<file path="config.mk">
export PLATFORM = ihp-sg13g2
export DESIGN_NAME = gcd_operand_feeder
export DESIGN_NICKNAME = d
export VERILOG_FILES = /design/src/rtl/gcd_operand_feeder.sv
export SDC_FILE = /design/constraint.sdc
export NUM_CORES = 1
export LEC_CHECK = 0
export BUFFER_PORTS_ARGS = -buffer_cell sg13g2_buf_2
export CORE_ASPECT_RATIO = 1.2
export CORE_MARGIN = 24
export CORE_UTILIZATION = 60
export DETAILED_ROUTE_END_ITERATION = 10
export GPL_TIMING_DRIVEN = 0
export PLACE_DENSITY_LB_ADDON = 0.1
export SLEW_MARGIN = 5
export SYNTH_ARGS = -nofsm -noshare
export SYNTH_HDL_FRONTEND = slang
export SYNTH_SLANG_ARGS = --single-unit
</file>
<file path="constraint.sdc">
create_clock -name clk -period 4.6 [get_ports clk]
set_clock_uncertainty 0.15 [all_clocks]
set_input_delay 0.46 -clock clk [delete_from_list [all_inputs] [get_ports clk]]
set_output_delay 0.46 -clock clk [all_outputs]
set_load 0.02 [all_outputs]
</file>
<file path="src/rtl/gcd_operand_feeder.sv">
// Operand-pair FIFO and load sequencer in front of a subtractive GCD core.
// Optional WAIT watchdog is enabled by defining GCD_FEEDER_TIMEOUT_EN.
module gcd_operand_feeder #(
    parameter int WIDTH      = 16,
    parameter int FIFO_DEPTH = 4,
    parameter int TIMEOUT    = 1024
) (
    input  logic             clk,
    input  logic             rst,
    input  logic             in_valid,
    output logic             in_ready,
    input  logic [WIDTH-1:0] in_a,
    input  logic [WIDTH-1:0] in_b,
    output logic             core_start,
    output logic [WIDTH-1:0] core_data_in,
    output logic             core_clear,
    input  logic             core_done,
    input  logic [WIDTH-1:0] core_result,
    output logic             res_valid,
    input  logic             res_ready,
    output logic [WIDTH-1:0] res_data,
    output logic             res_err,
    output logic             busy,
    output logic [2:0]       dbg_state_o
);
    // Handshakes: a transfer happens on a cycle where valid && ready; valid never
    // depends on ready, and payload is held stable while valid && !ready.

    localparam int AW = $clog2(FIFO_DEPTH);
    localparam logic [AW:0] FULL_CNT = (AW+1)'(FIFO_DEPTH);

    typedef enum logic [2:0] {
        S_IDLE   = 3'd0,
        S_LOAD_A = 3'd1,
        S_LOAD_B = 3'd2,
        S_WAIT   = 3'd3,
        S_CLEAR  = 3'd4
    } state_t;

    state_t           state_q, state_d;
    logic [WIDTH-1:0] fifo_a_q [FIFO_DEPTH];
    logic [WIDTH-1:0] fifo_b_q [FIFO_DEPTH];
    logic [AW-1:0]    wr_ptr_q, rd_ptr_q;
    logic [AW:0]      count_q;
    logic [WIDTH-1:0] op_a_q, op_a_d, op_b_q, op_b_d;
    logic [WIDTH-1:0] res_data_q, res_data_d;
    logic             res_valid_q, res_valid_d;
    logic             push, pop;
    logic [WIDTH-1:0] head_a, head_b;

`ifdef GCD_FEEDER_TIMEOUT_EN
    localparam int TW = $clog2(TIMEOUT + 1);
    logic [TW-1:0] tmo_cnt_q, tmo_cnt_d;
    logic          res_err_q, res_err_d;
    assign res_err = res_err_q;
`else
    assign res_err = 1'b0;
`endif

    // in_ready uses the registered count only, so a same-cycle pop never opens space.
    assign in_ready    = !rst && (count_q != FULL_CNT);
    assign push        = in_valid && in_ready;
    assign head_a      = fifo_a_q[rd_ptr_q];
    assign head_b      = fifo_b_q[rd_ptr_q];
    assign res_valid   = res_valid_q;
    assign res_data    = res_data_q;
    assign busy        = (state_q != S_IDLE) || (count_q != '0);
    assign dbg_state_o = state_q;

    always_comb begin
        state_d      = state_q;
        op_a_d       = op_a_q;
        op_b_d       = op_b_q;
        res_valid_d  = res_valid_q && !res_ready;
        res_data_d   = res_data_q;
        pop          = 1'b0;
        core_start   = 1'b0;
        core_data_in = '0;
        core_clear   = rst;
`ifdef GCD_FEEDER_TIMEOUT_EN
        tmo_cnt_d    = tmo_cnt_q;
        res_err_d    = res_err_q;
`endif
        case (state_q)
            S_IDLE: begin
                if ((count_q != '0) && (!res_valid_q || res_ready)) begin
                    pop    = 1'b1;
                    op_a_d = head_a;
                    op_b_d = head_b;
                    // gcd(0,x)=x; the core would never terminate on a zero operand.
                    if ((head_a == '0) || (head_b == '0)) begin
                        res_data_d  = head_a | head_b;
                        res_valid_d = 1'b1;
`ifdef GCD_FEEDER_TIMEOUT_EN
                        res_err_d   = 1'b0;
`endif
                    end else begin
                        state_d = S_LOAD_A;
                    end
                end
            end
            S_LOAD_A: begin
                core_start   = 1'b1;
                core_data_in = op_a_q;
                state_d      = S_LOAD_B;
            end
            S_LOAD_B: begin
                core_data_in = op_b_q;
                state_d      = S_WAIT;
`ifdef GCD_FEEDER_TIMEOUT_EN
                tmo_cnt_d    = '0;
`endif
            end
            S_WAIT: begin
                core_data_in = op_b_q;
`ifdef GCD_FEEDER_TIMEOUT_EN
                tmo_cnt_d    = tmo_cnt_q + 1'b1;
`endif
                if (core_done) begin
                    res_data_d  = core_result;
                    res_valid_d = 1'b1;
                    state_d     = S_CLEAR;
`ifdef GCD_FEEDER_TIMEOUT_EN
                    res_err_d   = 1'b0;
                end else if (tmo_cnt_q == TW'(TIMEOUT - 1)) begin
                    res_data_d  = '0;
                    res_valid_d = 1'b1;
                    res_err_d   = 1'b1;
                    state_d     = S_CLEAR;
`endif
                end
            end
            S_CLEAR: begin
                core_clear = 1'b1;
                state_d    = S_IDLE;
            end
            default: state_d = S_IDLE;
        endcase
    end

    always_ff @(posedge clk) begin
        if (rst) begin
            state_q     <= S_IDLE;
            wr_ptr_q    <= '0;
            rd_ptr_q    <= '0;
            count_q     <= '0;
            op_a_q      <= '0;
            op_b_q      <= '0;
            res_data_q  <= '0;
            res_valid_q <= 1'b0;
`ifdef GCD_FEEDER_TIMEOUT_EN
            tmo_cnt_q   <= '0;
            res_err_q   <= 1'b0;
`endif
        end else begin
            state_q     <= state_d;
            op_a_q      <= op_a_d;
            op_b_q      <= op_b_d;
            res_data_q  <= res_data_d;
            res_valid_q <= res_valid_d;
`ifdef GCD_FEEDER_TIMEOUT_EN
            tmo_cnt_q   <= tmo_cnt_d;
            res_err_q   <= res_err_d;
`endif
            if (push) wr_ptr_q <= wr_ptr_q + 1'b1;
            if (pop)  rd_ptr_q <= rd_ptr_q + 1'b1;
            if (push && !pop)      count_q <= count_q + 1'b1;
            else if (!push && pop) count_q <= count_q - 1'b1;
        end
    end

    always_ff @(posedge clk) begin
        if (push) begin
            fifo_a_q[wr_ptr_q] <= in_a;
            fifo_b_q[wr_ptr_q] <= in_b;
        end
    end

endmodule
</file>
Yosys cells after proc, flatten, opt, wreduce, memory -nomap -nowiden

Memory sizes are Yosys's and may differ from the RTL's. A register that Yosys moved wholly into a read port is not among the register bits.
Cells that the tools add are included.

Flip-flop bits (word level): 59
Latch bits: 0
Memory bits (writable): 128
Memory bits (read-only): 0
Input bits: 53
Output and inout port bits: 41
Logic and storage cells: 74
Memories: 2

Memories:

| memory   | depth | bits a word | rd ports | clocked after memory_dff | wr ports | line | text |
|---|---|---|---|---|---|---|---|
| fifo_a_q | 4     | 16          | 1        | 1                        | 1        | 41   | `logic [WIDTH-1:0] fifo_a_q [FIFO_DEPTH];` |
| fifo_b_q | 4     | 16          | 1        | 1                        | 1        | 42   | `logic [WIDTH-1:0] fifo_b_q [FIFO_DEPTH];` |

Add/sub/neg operators: 4
$mul: 0
Div/mod/pow operators: 0
$lt $le $gt $ge: 0
Equal/unequal tests: 9
Shift operators: 0
Muxes and demuxes: 25
Bitwise operators: 1
Reduce and logical (&&, ||, !) cells: 25

Operator list:

| cell                                                 | count |
|---|---|
| case mux 16 bit (2 select lines)                     | 2 |
| 2-to-1 mux 16 bit                                    | 3 |
| logical NOT 16 bit                                   | 2 |
| bitwise OR 16 bit                                    | 1 |
| 2-to-1 mux 3 bit                                     | 5 |
| case mux 3 bit (4 select lines)                      | 1 |
| 2-to-1 mux 1 bit                                     | 9 |
| 2-to-1 mux 2 bit                                     | 4 |
| inequality test 2 bit (second input constant)        | 4 |
| equality test 3 x 2 -> 1 bit (second input constant) | 2 |
| logical AND 1 bit                                    | 6 |
| nonzero test 3 bit                                   | 2 |
| logical NOT 1 bit                                    | 5 |
| adder 2 x 1 -> 2 bit (second input constant)         | 2 |
| AND reduction 4 bit                                  | 1 |
| nonzero test 2 bit                                   | 2 |
| adder 3 x 1 -> 3 bit (second input constant)         | 1 |
| equality test 3 x 1 -> 1 bit (second input constant) | 1 |
| equality test 3 bit (second input constant)          | 1 |
| logical NOT 3 bit                                    | 1 |
| logical OR 1 bit                                     | 3 |
| inequality test 3 bit (second input constant)        | 1 |
| AND reduction 3 bit                                  | 1 |
| subtractor 3 x 1 -> 3 bit (second input constant)    | 1 |
| 3 further kinds                                      | 3 |

Logic depth before layout (Yosys ltp)

Depth after elaboration: 8
Depth in mapped cells: 10
Depth with buffers taken out: 6

Worst setup path after synthesis

OpenSTA, ideal clock, no wires.

Path kind: reg2out
Start: reg state_q[0] (netlist: dbg_state_o[0])
End: out core_data_in[10]
Data arrival time: 1.018 ns
Required time: 3.990 ns
Path slack: 2.972 ns
Cell stages (with the launch flop): 7
Buffers on the path: 2
Cells stage by stage: dfrbpq_1 > buf_2 > inv_1 > nor3_2 > buf_1 > a22oi_1 > inv_1

Longest elaborated chain between the ends: 3
Elaborated cells on any way between the ends: 5
Classes of those cells: eq/ne (3); mux (1); reduce/logical (1)

RTL lines:

| item                                 | line | text |
|---|---|---|
| from (decl)                          | 40   | `state_t state_q, state_d;` |
| from (signal assigned)               | 156  | `state_q <= state_d;` |
| equality test 3 x 2 -> 1 bit         | 84   | `case (state_q)` |
| OR reduction 2 bit (no line)         | --   |  |
| case mux 16 bit (2 select lines) (*) | 84   |  |
| to (decl)                            | 15   | `output logic [WIDTH-1:0] core_data_in,` |

Mark *: on every way between the ends. The rest lies on a longest branch, timed or not.

==> impl_metrics.json <==
{
  "status": "finished, violations left",
  "violations": "max-fanout violations",
  "power_density_nw_per_um2": 299,
  "synth-seq-cells": 189,
  "ff2ff_path_depth": 13,
  "cts_root_buf": "buf_8",
  "required_ns": 4.69,
  "area_growth_pct": 24.0,
  "place_congestion": 0.517,
  "ios": 94,
  "seq_area_frac_synth": 0.552,
  "slew_headroom": 0.792,
  "path_max_fanout": 8,
  "rsz0062_at_grt": "false",
  "fin_total_pwr_mw": 6.23,
  "path_class": "reg2reg",
  "drtIter0Drc": 308,
  "grt_max_degree": 17,
  "max_freq_mhz": 348,
  "yosysTopAreaCellShare": 0.552,
  "synthCells": 744,
  "hold_viol": 0,
  "drc": 0,
  "cp_cell_sequence": "buf_16 > buf_16 > buf_1 > mux4_1 > nor4_2 > nand4_1 > nand2_2 > buf_8 > buf_1 > buf_16 > buf_1 > mux2_1 > o21ai_1",
  "tap_cells": 0,
  "cts_tree": "built",
  "die_w_um": 201,
  "setup_viol": 0,
  "wl_per_cell_um": 28.9,
  "place_hpwl_mm": 24.8,
  "cp-start-kind": "flip-flop",
  "slowest_stage": "mux4_1",
  "syn_area_um2": 16800,
  "cp_data_arrival_time_ns": 2.96,
  "initial_utilization": 0.619,
  "hold_buffers": 0,
  "clock_sink_count": 189,
  "worstSkewPairLatency_ns": 0.37,
  "worstHoldPathType": "reg2reg",
  "grtUsageTotal": 0.0946,
  "synth_cell_types": 36,
  "vias": 6436,
  "cts_resized": 0,
  "cts_buffers": 49,
  "avgSynthCellArea_um2": 22.6,
  "r2r_slack_ns": 1.73,
  "drt_first_pass_iters": 4,
  "peakVddDrop_uv": 2040,
  "via_per_inst": 5.75,
  "port_buffers": 91,
  "h-tree-depth": 5,
  "critPathMaxStageDelay_ns": 0.45,
  "min_period_ns": 2.87,
  "holdPathStages": 2,
  "min_period_over_period": 0.624,
  "wl_mm": 32.4,
  "fanout_violations": 1,
  "grt_pass1_wl_mm": 49.8,
  "cts_buffer_depth": 3,
  "cts.clk_slew.worst_paths_ns": 0.03,
  "final_util": 0.768,
  "die_h_um": 231,
  "synth-warning-count": 1,
  "cts_setup_buffers": 0,
  "drv_slew": 0,
  "netlist_top_cells_area": "dfrbpq_1, mux2_1, mux4_1",
  "grt_antenna_before_repair": 0,
  "final_antenna_net_count": 0,
  "core_um2": 27100,
  "row_count": 47,
  "synth_largest_area_cell": "dfrbpq_1",
  "design.die.area_um2": 46400,
  "n_fill_cell": 1097,
  "leakage_nw": 545,
  "setup_tns_ns": 0,
  "grt-ovfl-total": 0,
  "diodes": 0,
  "end_kind": "flip-flop",
  "cap_violations": 0,
  "holdWs_ns": 0.148,
  "grt_pass1_vias": 6875,
  "worstMarginPinSlew_ns": 0.521,
  "drive_gt1_frac": 0.185,
  "nets": 1172
}
## through the flow
step                std cells  setup slack, ns  area [um^2]
floorplan                 932             2.97        18200
global placement         1023             2.76        19000
detailed placement       1068             1.76        19300
CTS                      1120             1.74        20800
global route             1120             1.57        20800
finish                   1120             1.73        20800
## layout make-up
| cell class | instances | area [um^2] | share of cell area |
|---|---|---|---|
| Sequential cell | 189 | 9260 | 0.445 |
| Multi-Input combinational cell | 474 | 6540 | 0.314 |
| Clock buffer | 49 | 1500 | 0.0722 |
| Tie cell | 190 | 1380 | 0.0662 |
| Timing Repair Buffer | 136 | 1150 | 0.0553 |
| Buffer | 59 | 867 | 0.0416 |
| Inverter | 20 | 109 | 0.00523 |
| Clock inverter | 3 | 16.3 | 0.000784 |
## worst max-delay path: cells and delay by family (launching register included)
family / cells / cell delay [ns]
buf+inv: 7 / 1.22
mux: 2 / 0.66
simple gates: 3 / 0.42
flops: 1 / 0.22
compound gates: 1 / 0.04
## flip-flops by register name, summed over array words and instances (netlist names), named ones only
register,count
fifo_b_q,64
wr_ptr_q,2
dbg_state_o,3
rd_ptr_q,2
res_valid,1
op_b_q,16
fifo_a_q,64
op_a_q,16
res_data,16
count_q,3
## cells by family (layout without fill, tap and decap cells)
kind of cell,after synthesis,after routing,share of synthesized area
AOI/OAI and AO/OA,91,91,0.0532
xor gates and xnor gates,6,6,0.00519
buffers and inverters,79,267,0.0581
DFF,189,189,0.552
muxes,176,176,0.229
other,2,190,0.000865
and+or+nand+nor,201,201,0.102
## power breakdown
part           total, mW  switching, mW  internal (mW)
registers           3.18          0.197           2.98
logic               1.51          0.776          0.736
clock network       1.54          0.509           1.03
## layout by cell type, fill, tap and decap left out, drive strengths merged, types with 18 or more instances in the layout
cell type | Yosys | final
nand2 | 122 | 122
nor2b | 21 | 21
nor2 | 28 | 28
mux2 | 144 | 144
tiehi | 1 | 189
o21ai | 18 | 18
inv | 20 | 23
a21oi | 39 | 39
dfrbpq | 189 | 189
a22oi | 33 | 33
buf | 59 | 244
mux4 | 32 | 32
## synth_stat cells
library cell  count
buf_4             6
and2_1            2
xor2_1            3
nand3_1           2
mux2_2            8
nor2b_1          21
mux4_1           32
nor3_1            2
nor4_1            3
nand2_1         120
a21o_1            1
dfrbpq_1        189
or2_1             1
a22oi_1          33
nand2_2           2
a21oi_2           1
and3_1            2
and4_1            1
buf_2            23
buf_16            5
nand4_1           4
buf_1            15
tielo             1
nand3b_1          1
nor2_2            2
nor3_2            2
xnor2_1           3
nor4_2            8
o21ai_1          18
nand2b_1          2
mux2_1          136
tiehi             1
inv_1            20
a21oi_1          38
nor2_1           26
buf_8            10
## worst paths after layout
kind | end | from
worst min register to register | op_b_q[7]$_SDFFE_PP0P_ | op_b_q[7]$_SDFFE_PP0P_
worst min-delay path | op_b_q[7]$_SDFFE_PP0P_ | op_b_q[7]$_SDFFE_PP0P_
worst max register to register | res_data[8]$_SDFFE_PP0P_ | flip-flop
worst max-delay path | res_data[8]$_SDFFE_PP0P_ | flip-flop
## layer usage
metal | wire, um | global-route usage | up-vias
Metal2 | 17100 | 0.239 | 2924
Metal1 | - | - | 3374
Metal5 | 37 | 0 | -
Metal3 | 13900 | 0.143 | 131
Metal4 | 1320 | 0.00653 | 7
No activity file was read; power rests on OpenSTA's default activity.
